[config.mk]
export PLATFORM = ihp-sg13g2
export DESIGN_NAME = led_pattern_sequencer
export DESIGN_NICKNAME = d
export VERILOG_FILES = /design/src/rtl/led_pattern_sequencer.sv
export SDC_FILE = /design/constraint.sdc
export NUM_CORES = 1
export LEC_CHECK = 0
export ABC_AREA = 1
export BUFFER_PORTS_ARGS = -buffer_cell sg13g2_buf_1
export CAP_MARGIN = 20
export CORE_AREA = 18 18 112 115
export CTS_BUF_LIST = sg13g2_buf_2 sg13g2_buf_4 sg13g2_buf_8
export DETAILED_ROUTE_END_ITERATION = 12
export DIE_AREA = 0 0 130 133
export PLACE_DENSITY_LB_ADDON = 0.15
export SLEW_MARGIN = 20
export SYNTH_ARGS = -nofsm -noshare
export SYNTH_HDL_FRONTEND = slang
export SYNTH_SLANG_ARGS = --single-unit
[constraint.sdc]
create_clock -name clk -period 3.1 [get_ports clk]
set_input_delay 0.465 -clock clk [delete_from_list [all_inputs] [get_ports clk]]
set_output_delay 0.465 -clock clk [all_outputs]
set_load 0.05 [all_outputs]
[src/rtl/led_pattern_sequencer.sv]
// rtl/led_pattern_sequencer.sv - status-LED pattern sequencer driving the divider enable
//
// Ports:
//   clk            system clock
//   rst            asynchronous active-high reset
//   tick_i         one-cycle pulse from the clock divider
//   busy_i         level, core is computing
//   done_i         pulse, operation completed
//   error_i        pulse, operation failed
//   error_clear_i  pulse, user acknowledges the error
//   div_enable_o   divider enable; low clears the divider counter
//   leds_o         registered LED drive
//   state_o        current mode: IDLE=0, CHASE=1, DONE=2, ERROR=3
module led_pattern_sequencer #(
  parameter int LED_WIDTH    = 16,
  parameter int DONE_FLASHES = 3
) (
  input  logic                 clk,
  input  logic                 rst,
  input  logic                 tick_i,
  input  logic                 busy_i,
  input  logic                 done_i,
  input  logic                 error_i,
  input  logic                 error_clear_i,
  output logic                 div_enable_o,
  output logic [LED_WIDTH-1:0] leds_o,
  output logic [1:0]           state_o
);

  localparam int CW = $clog2(DONE_FLASHES + 1);
  localparam logic [CW-1:0] FLASH_LAST = CW'(DONE_FLASHES);
  localparam logic [LED_WIDTH-1:0] ALL_ON = {LED_WIDTH{1'b1}};

  typedef enum logic [1:0] {
    IDLE  = 2'd0,
    CHASE = 2'd1,
    DONE  = 2'd2,
    ERROR = 2'd3
  } state_t;

  state_t               state, state_n, target;
  logic [LED_WIDTH-1:0] leds_n;
  logic [CW-1:0]        flash_cnt, flash_cnt_n;
  logic                 div_en_n;
  logic                 go;
  logic                 tick_ok;

  // The enable is low in IDLE and in every entry cycle, so it doubles as the
  // "tick may be accepted" qualifier.
  assign tick_ok = tick_i & div_enable_o;

  always_comb begin
    state_n     = state;
    leds_n      = leds_o;
    flash_cnt_n = flash_cnt;
    div_en_n    = (state != IDLE);
    go          = 1'b0;
    target      = state;

    case (state)
      IDLE: begin
        leds_n = '0;
        if (error_i) begin
          go = 1'b1; target = ERROR;
        end else if (done_i) begin
          go = 1'b1; target = DONE;
        end else if (busy_i) begin
          go = 1'b1; target = CHASE;
        end
      end
      CHASE: begin
        if (error_i) begin
          go = 1'b1; target = ERROR;
        end else if (done_i) begin
          go = 1'b1; target = DONE;
        end else if (!busy_i) begin
          go = 1'b1; target = IDLE;
        end else if (tick_ok) begin
          leds_n = {leds_o[LED_WIDTH-2:0], leds_o[LED_WIDTH-1]};
        end
      end
      DONE: begin
        if (error_i) begin
          go = 1'b1; target = ERROR;
        end else if (done_i) begin
          go = 1'b1; target = DONE;  // re-entry restarts pattern and counter
        end else if (tick_ok) begin
          if (leds_o == ALL_ON) begin
            leds_n      = '0;
            flash_cnt_n = flash_cnt + CW'(1);
          end else if (flash_cnt != FLASH_LAST) begin
            leds_n = ALL_ON;
          end else begin
            go     = 1'b1;
            target = busy_i ? CHASE : IDLE;
          end
        end
      end
      ERROR: begin
        // A repeated error_i is not an event here; the blink keeps running.
        if (error_clear_i && !error_i) begin
          go = 1'b1; target = IDLE;
        end else if (tick_ok) begin
          leds_n = ~leds_o;
        end
      end
      default: begin
        go = 1'b1; target = IDLE;
      end
    endcase

    // Every entry (including re-entry) holds the divider in clear for one cycle.
    if (go) begin
      state_n  = target;
      div_en_n = 1'b0;
      case (target)
        IDLE:    leds_n = '0;
        CHASE:   leds_n = LED_WIDTH'(1);
        DONE: begin
          leds_n      = ALL_ON;
          flash_cnt_n = '0;
        end
        default: leds_n = ALL_ON;
      endcase
    end
  end

  always_ff @(posedge clk or posedge rst) begin
    if (rst) begin
      state        <= IDLE;
      leds_o       <= '0;
      flash_cnt    <= '0;
      div_enable_o <= 1'b0;
    end else begin
      state        <= state_n;
      leds_o       <= leds_n;
      flash_cnt    <= flash_cnt_n;
      div_enable_o <= div_en_n;
    end
  end

  assign state_o = state;

endmodule

==> results of run 1 <==
==> cell families (layout without fill, tap and decap cells) <==
logic type                after synthesis  count (layout)  synth area share
AOI/OAI and AO/OA                      54              54             0.209
xor gates and xnor gates                2               2            0.0112
buffers and inverters                  38              76             0.106
DFF                                    21              21             0.397
and+or+nand+nor                        84              84             0.277
==> report_power, final <==
part	switching (mW)	internal (mW)	total, mW
clock network	0.0673	0.0625	0.130
logic	0.581	0.229	0.810
registers	0.108	0.540	0.648
total	0.756	0.832	1.59
==> area by class of cell <==
class,instances,area (sq um),share of cell area
Multi-Input combinational cell,140,1290,0.450
Sequential cell,21,1030,0.360
Timing Repair Buffer,37,269,0.0939
Inverter,31,187,0.0654
Clock buffer,5,72.6,0.0254
Clock inverter,3,16.3,0.00571
==> worst paths after layout <==
kind	start	slack (ps)	endpoint
min in group asynchronous	rst	650	leds_o[14]
max in group asynchronous	rst	2150	leds_o[10]
min	leds_o[9]	350	leds_o[9]
min reg2reg	leds_o[9]	350	leds_o[9]
max reg2reg	leds_o[5]	1550	leds_o[2]
max	leds_o[5]	1550	leds_o[2]
==> critical path: cells and delay by family, from the launching register on <==
family | cells | cell delay [ps]
AO/OA/AOI/OAI | 2 | 220
flip-flops | 1 | 260
buffers and inverters | 3 | 350
AND/OR/NAND/NOR | 7 | 610
==> layout by cell type (no fill, tap or decap), types with 5 or more instances in the layout <==
cell and n:
dfrbpq_1 21, o21ai_1 17, buf_4 5, nor2_2 7, buf_1 37, inv_1 30, nor2_1 12, nand3_1 6
nand2_1 38, a21oi_1 19, a22oi_1 13, nand2_2 16
==> through the flow <==
stage	instance area [sq um]	power, mW	util
floorplan	2590	1.28	-
global placement	2770	1.48	0.313
detailed placement	2770	1.47	0.313
CTS	2860	1.60	0.323
global route	2860	1.71	0.323
finish	2860	1.59	0.323
==> flip-flops by register name, indices dropped and copies added (netlist names) <==
signal and flops:
flash_cnt 2, leds_o 16, state_o 2, div_enable_o 1
==> layer usage <==
| metal | share of wire | global-route usage |
|---|---|---|
| Metal5 | 0 | 0 |
| Metal4 | 0.0057 | 0 |
| Metal3 | 0.44 | 0.0710 |
| Metal2 | 0.55 | 0.113 |
==> impl_results.md, run 1 <==
* Post-CTS setup buffer count at 0
* Cell taking the most area after synthesis: dfrbpq_1
* Fraction of layout instances using a drive strength above 1 at 0.148
* Highest achievable clock rate at 645 MHz
* I/O Buffers at 25
* Total global routing track utilization at 0.0446
* Final Setup Violations at 0
* Share of the clock period used by the worst path at 0.500
* Filler-free cell count of the finished design at 237
* Top Ports at 26
* Clk_skew at 5.69 ps
* Antenna Diode Count at 0
* Critical path fanouts, max at 8
* Number of global-route vias before repair at 1,400
* Net count reported at finish at 243
* Crit start category: flop
* Most common flop cell mapped by yosys: dfrbpq_1
* Maximum cell stage delay along the critical path at 260 ps
* Buffers from clock root to sink, at most at 2
* Insertion delay to the later sink of the worst-skew pair at 190 ps
* Global-route wire length before repair at 8.78 mm
* Most instantiated cells after synthesis: nand2_1 (38), inv_1 (27), dfrbpq_1 (21), a21oi_1 (19), o21ai_1 (17)
* Hold slack final at 349 ps
* Worst setup path category: flop to flop
* Post-route Metal2 wirelength at 3.01 mm
* Synthesized net count at 206
* Leakage power summed over all cells at 377 nW
* Placed wire-length estimate after detailed placement at 4.23 mm
* Worst Path Arrival at 1620 ps
* Core Area at 0.00885 sq mm
* Critical-path cell list: nand2_2, nor2_1, nand2_2, nor2_2, nor2b_2, a21oi_2, inv_1, nand2_2, inv_4, buf_1, nand2_1, o21ai_1
* TritonCTS buffer count at 5
* Slowest library cell on the worst path: dfrbpq_1
* Post-layout minimum cycle time at 1550 ps
* Reg2Reg Depth at 12
* Power Dens Cells at 555 mW/mm^2
* Worst path setup slack after routing at 1550 ps
* Final Slew Violations at 0
* Number of different library cells in the post-synthesis netlist at 23
* Cell count of the worst hold path at 2
* Die Y-Extent at 133 um
* Overall die area at 0.0173 sq mm
* Wire length after detailed routing at 5.45 mm
* Number of design rule violations left after detail routing at 0
* Hold violation count in the final report at 0
* TNS Setup at 0 ps
* Post-CTS Resized at 0
* Data required time of the worst path at 3170 ps
* Detail-routed net length per standard cell at 23.0 um
* Number of maximum-capacitance constraint violations at 0
* Metal4 routed wirelength at 31 um
* Die extent in x at 130 um
* Most frequent cell after synthesis: nand2_1
* Vias per Instance at 5.69
* Count of filler cells inserted in the layout at 631
* Crit. End Element: flop
* RSZ-0062 raised after global routing: no
* Cell count after synthesis at 199
* Normalized max-slew margin at 0.907
* Setup Slack @ Placement at 1470 ps
* Number of warnings issued by yosys at 1
* Number of hold-repair buffers added at the cts stage at 0
* Register bit count reported by yosys at 21
* DRT iter0 DRCs at 97
* Number of vias in the routed layout at 1,348
* Starting density of the core at 0.293
* Slew of the pin with the lowest slew margin at 234 ps
* Global-route congestion overflow total at 0
* Top cell type's share of synthesized area at 0.397
* Cell area after synthesis at 0.00259 sq mm
* Number of tap instances at 0
* Metal3 layer wire length in the routed design at 2.41 mm
* Root buffer cell: buf_4
* Total number of clock tree sinks at 21
* Largest net degree at the start of global routing at 9
* Status: finished, final reports clean
* Clock tree from TritonCTS: built
* Most frequent cell on the critical path: nand2_2
* Hold Crit Class: flop to flop
* Initial antenna violation count at 0
* Peak VDD IR at 5210 uV
* Portion of the post-synthesis area used by sequential elements at 0.397
* Avg Inst Size Synth at 13.0 sq um
* Routability congestion estimate from global placement at 0.469
* Max H-tree Level at 2
* Detail Route Antenna Nets at 0
* Layout-stage area growth over the synthesis result at 10.4%
* Placed cell count at 229
* Clock-pin slew reported for the worst setup and hold paths after clock tree synthesis at 50 ps
* Pre-Repair DR Iteration Count at 4
* Synth area leaders: dfrbpq_1 (40%), nand2_1 (11%), nand2_2 (6.7%)
* Row cnt at 25
* Pins over their fanout limit at 0
No activity file was read; power rests on OpenSTA's default activity.
==> run 2, diff against run 1 <==
==> constraint.sdc (replaced) <==
create_clock -name clk -period 1.5 [get_ports clk]
set_input_delay 0.225 -clock clk [delete_from_list [all_inputs] [get_ports clk]]
set_output_delay 0.225 -clock clk [all_outputs]
set_load 0.05 [all_outputs]
==> run 2 against run 1 <==
Non-clock buffer count increased by 7. Wire length increased by 2.7%. Cell count increased by 3.0%. Critical endpoint is now leds_o[8]. First-iteration DRC count decreased by 32%.
==> impl_results.md, run 2 (same netlist as run 1, synthesis figures left out) <==
* Status: finished, final reports clean
* Global-route wire length before repair at 8.74 mm
* Critical path capture point: leds_o[8]
* Core Area at 0.00885 sq mm
* Leakage power summed over all cells at 376 nW
* Net count reported at finish at 250
* Largest net degree at the start of global routing at 9
* Worst setup path category: flop to flop
* Pins over their fanout limit at 0
* Share of the clock period used by the worst path at 0.888
* Initial antenna violation count at 0
* Wire length after detailed routing at 5.60 mm
* Metal4 routed wirelength at 94 um
* Commonest non-fill, non-tap cell in the layout: buf_1
* Top Ports at 26
* Buffers from clock root to sink, at most at 2
* Hold slack final at 340 ps
* Insertion delay to the later sink of the worst-skew pair at 190 ps
* Hold Crit Class: flop to flop
* Register-to-register path setup slack at 170 ps
* Total global routing track utilization at 0.0450
* Overall die area at 0.0173 sq mm
* Final Setup Violations at 0
* Data required time of the worst path at 1570 ps
* RR Endpoint: leds_o[8]
* Number of maximum-capacitance constraint violations at 0
* Global-route congestion overflow total at 0
* Row cnt at 25
* Crit. End Element: flop
* Slew of the pin with the lowest slew margin at 359 ps
* Normalized max-slew margin at 0.857
* Number of tap instances at 0
* Count of filler cells inserted in the layout at 612
* Worst path setup slack after routing at 168 ps
* Final Slew Violations at 0
* Antenna Diode Count at 0
* Routability congestion estimate from global placement at 0.469
* Clock-pin slew reported for the worst setup and hold paths after clock tree synthesis at 50 ps
* Die extent in x at 130 um
* Register with the most flip-flops: leds_o
* Highest achievable clock rate at 751 MHz
* Detail-routed net length per standard cell at 22.9 um
* Hold violation count in the final report at 0
* Post-CTS Resized at 0
* DRT iter0 DRCs at 66
* Commonest cells after routing, fill and taps aside: buf_1 (40), nand2_1 (38), inv_1 (30), dfrbpq_1 (21), a21oi_1 (19)
* Clk_skew at 3.10 ps
* Post-layout minimum cycle time at 1330 ps
* I/O Buffers at 25
* Root buffer cell: buf_4
* Startpoint of the worst register-to-register path: leds_o[5]
* Power Dens Cells at 1150 mW/mm^2
* Post-CTS setup buffer count at 0
* Number of vias in the routed layout at 1,444
* Core Util, Final at 0.335
* Crit start category: flop
* Metal3 layer wire length in the routed design at 2.42 mm
* TNS Setup at 0 ps
* Number of design rule violations left after detail routing at 0
* Number of hold-repair buffers added at the cts stage at 0
* Setup Slack @ Placement at 184 ps
* TritonCTS buffer count at 5
* Number of global-route vias before repair at 1,376
* Post-route Metal2 wirelength at 3.08 mm
* Fraction of layout instances using a drive strength above 1 at 0.160
* RSZ-0062 raised after global routing: no
* Worst Path Arrival at 1400 ps
* Vias per Instance at 5.92
* Max H-tree Level at 2
* Die Y-Extent at 133 um
* Peak VDD IR at 7770 uV
* Reg2Reg Depth at 13
* Number of flip-flops in the largest register at 16
* Detail Route Antenna Nets at 0
* Pre-Repair DR Iteration Count at 4
* Total number of clock tree sinks at 21
* Clock tree from TritonCTS: built
* Starting density of the core at 0.293
* Layout-stage area growth over the synthesis result at 14.3%
* Startpoint of the most critical setup path: leds_o[5]
* Placed wire-length estimate after detailed placement at 4.31 mm
* Critical path fanouts, max at 8
==> run 2: cell types whose count changed in the layout (fill, tap and decap cells not counted), sizes merged <==
cell	delta
buf	+7
==> run 2: stage by stage <==
step | power (mW) | cells | cell area, sq um
2_1_floorplan | 2.65 | 199 | 2590
3_3_place_gp | 3.17 | 236 | 2870
3_5_place_dp | 3.13 | 236 | 2870
4_1_cts | 3.41 | 244 | 2960
5_1_grt | 3.64 | 244 | 2960
6_report | 3.40 | 244 | 2960
==> run 2: layer usage <==
metal / share of wire / vias to the layer above / track usage
Metal2: 0.55 / 656 / 0.118
Metal3: 0.43 / 30 / 0.0694
Metal5: 0 / - / 0
Metal1: - / 758 / -
Metal4: 0.017 / 0 / 0
==> run 2: how the worst min path moves through the flow <==
stage | depth (start not counted) | from | to
final | 2 | leds_o[7] | leds_o[7]
after global placement | 2 | leds_o[1] | leds_o[1]
after floorplan | 2 | flash_cnt[1] | flash_cnt[1]
after detailed placement | 2 | leds_o[1] | leds_o[1]
after CTS | 2 | leds_o[1] | leds_o[1]
after global routing | 2 | leds_o[1] | leds_o[1]
==> run 2: power breakdown <==
group          internal [mW]  switching [mW]
registers               1.12           0.198
clock network          0.129           0.143
logic                  0.558            1.25
==> run 2: critical path, cell delays in order (launching register included) <==
cell	delay (ps)
dfrbpq_1	260
nand2_2	80
nor2_1	100
nand2_2	60
nor2_2	80
nor2b_2	70
nand2_2	40
a21oi_2	100
inv_4	50
nand2_2	90
inv_4	70
buf_8	100
nand2_1	50
o21ai_1	40
==> run 2: cell type report <==
class | instances | area (sq um) | area share
multi-input cells | 140 | 1290 | 0.434
flip-flops and latches | 21 | 1030 | 0.347
repair buffers | 44 | 370 | 0.125
inverters | 31 | 187 | 0.0631
clock buffers | 5 | 72.6 | 0.0245
clock inverters | 3 | 16.3 | 0.00551
==> run 3, diff against run 2 <==
--- a/config.mk
+++ b/config.mk
@@ -7,9 +7,8 @@
 export LEC_CHECK = 0
 export ABC_AREA = 1
 export BUFFER_PORTS_ARGS = -buffer_cell sg13g2_buf_1
-export CAP_MARGIN = 20
 export CORE_AREA = 18 18 112 115
-export CTS_BUF_LIST = sg13g2_buf_2 sg13g2_buf_4 sg13g2_buf_8
+export CTS_BUF_LIST = sg13g2_buf_8
 export DETAILED_ROUTE_END_ITERATION = 12
 export DIE_AREA = 0 0 130 133
 export PLACE_DENSITY_LB_ADDON = 0.15
==> run 3 against run 2 <==
Power increased by 4.3%. Die area unchanged. Critical endpoint unchanged. Via count about the same. Global-route usage increased by 0.094 points. Sequential power about the same. Clock power increased by 53%. Worst setup slack improved by 1.9 ps. Count of clock-buffer cells in the layout unchanged. Cell count unchanged.
==> impl_results.md, run 3 (same netlist as run 1, synthesis figures left out) <==
* TritonCTS buffer count at 5
* Worst Path Arrival at 1340 ps
* Crit start category: flop
* Placed wire-length estimate after detailed placement at 4.31 mm
* Hold Crit Class: flop to flop
* Commonest cells after routing, fill and taps aside: buf_1 (40), nand2_1 (38), inv_1 (30), dfrbpq_1 (21), a21oi_1 (19)
* Startpoint of the worst register-to-register path: leds_o[5]
* Clock tree from TritonCTS: built
* Critical path capture point: leds_o[8]
* Register-to-register path setup slack at 170 ps
* Worst setup path category: flop to flop
* Fraction of layout instances using a drive strength above 1 at 0.160
* I/O Buffers at 25
* Detail-routed net length per standard cell at 23.2 um
* Post-layout minimum cycle time at 1330 ps
* Number of maximum-capacitance constraint violations at 0
* Status: finished, final reports clean
* RSZ-0062 raised after global routing: no
* Slew of the pin with the lowest slew margin at 359 ps
* Commonest non-fill, non-tap cell in the layout: buf_1
* Starting density of the core at 0.293
* Number of design rule violations left after detail routing at 0
* Highest achievable clock rate at 752 MHz
* Pins over their fanout limit at 0
* Hold slack final at 334 ps
* Initial antenna violation count at 0
* Wire length after detailed routing at 5.67 mm
* Hold violation count in the final report at 0
* Startpoint of the most critical setup path: leds_o[5]
* Die Y-Extent at 133 um
* Total global routing track utilization at 0.0460
* Layout-stage area growth over the synthesis result at 16.0%
* Reg2Reg Depth at 13
* Register with the most flip-flops: leds_o
* Die extent in x at 130 um
* Antenna Diode Count at 0
* Root buffer cell: buf_8
* Leakage power summed over all cells at 374 nW
* Final Slew Violations at 0
* Critical path fanouts, max at 8
* Clock-pin slew reported for the worst setup and hold paths after clock tree synthesis at 30 ps
* Max H-tree Level at 2
* Data required time of the worst path at 1510 ps
* Power Dens Cells at 1180 mW/mm^2
* Vias per Instance at 5.91
* TNS Setup at 0 ps
* Top Ports at 26
* Number of tap instances at 0
* Number of flip-flops in the largest register at 16
* Overall die area at 0.0173 sq mm
* Peak VDD IR at 7800 uV
* Post-CTS Resized at 0
* Pre-Repair DR Iteration Count at 4
* Total number of clock tree sinks at 21
* Share of the clock period used by the worst path at 0.887
* Clk_skew at 2.91 ps
* RR Endpoint: leds_o[8]
* Buffers from clock root to sink, at most at 2
* Number of vias in the routed layout at 1,443
* Normalized max-slew margin at 0.857
* Largest net degree at the start of global routing at 9
* Net count reported at finish at 250
* DRT iter0 DRCs at 98
* Global-route congestion overflow total at 0
* Final Setup Violations at 0
* Row cnt at 25
* Post-CTS setup buffer count at 0
* Number of hold-repair buffers added at the cts stage at 0
* Routability congestion estimate from global placement at 0.469
* Global-route wire length before repair at 8.83 mm
* Detail Route Antenna Nets at 0
* Core Area at 0.00885 sq mm
* Crit. End Element: flop
* Insertion delay to the later sink of the worst-skew pair at 140 ps
* Number of global-route vias before repair at 1,377
## run 3: changes by cell type in the layout (fill, tap and decap cells not counted)
cell,previous run,this run
buf_4,5,0
buf_8,3,8
## run 3: how the worst min path moves through the flow
| stage | cells past startpoint | start | endpoint |
|---|---|---|---|
| floorplan | 2 | flash_cnt[1] | flash_cnt[1] |
| global placement | 2 | leds_o[1] | leds_o[1] |
| detailed placement | 2 | leds_o[1] | leds_o[1] |
| CTS | 2 | leds_o[1] | leds_o[1] |
| global route | 2 | leds_o[1] | leds_o[1] |
| finish | 2 | leds_o[3] | leds_o[3] |
## run 3: layer usage
| layer | GRT usage | wire length, um | vias to the layer above |
|---|---|---|---|
| Metal1 | - | - | 756 |
| Metal3 | 0.0700 | 2450 | 40 |
| Metal5 | 0 | 7 | - |
| Metal4 | 0 | 163 | 2 |
| Metal2 | 0.121 | 3050 | 645 |
## run 3: worst max-delay path: stages, from the launching register on
cell and delay [ps]:
dfrbpq_1 250, nand2_2 80, nor2_1 100, nand2_2 60
nor2_2 90, nor2b_2 70, nand2_2 40, a21oi_2 100
inv_4 60, nand2_2 90, inv_4 70, buf_8 100
nand2_1 50, o21ai_1 40
## run 3: power by group
part,switching [mW],total [mW],internal [mW]
registers,0.197,1.32,1.12
clock network,0.164,0.416,0.252
logic,1.25,1.81,0.558
## run 3: area by class of cell
| class | count | area, sq um |
|---|---|---|
| fillers | 614 | 5840 |
| multi-input cells | 140 | 1290 |
| flip-flops and latches | 21 | 1030 |
| repair buffers | 44 | 370 |
| inverters | 31 | 187 |
| clock buffers | 5 | 118 |
| clock inverters | 3 | 16.3 |
## run 3: metrics by stage
step                setup slack (ps)  utilization  instance area (sq um)  total power [mW]  std cells
detailed placement               184        0.325                   2870              3.13        236
CTS                              165        0.340                   3010              3.57        244
floorplan                        196            -                   2590              2.65        199
finish                           170        0.340                   3010              3.54        244
global route                    24.3        0.340                   3010              3.79        244
global placement                 178        0.325                   2870              3.17        236
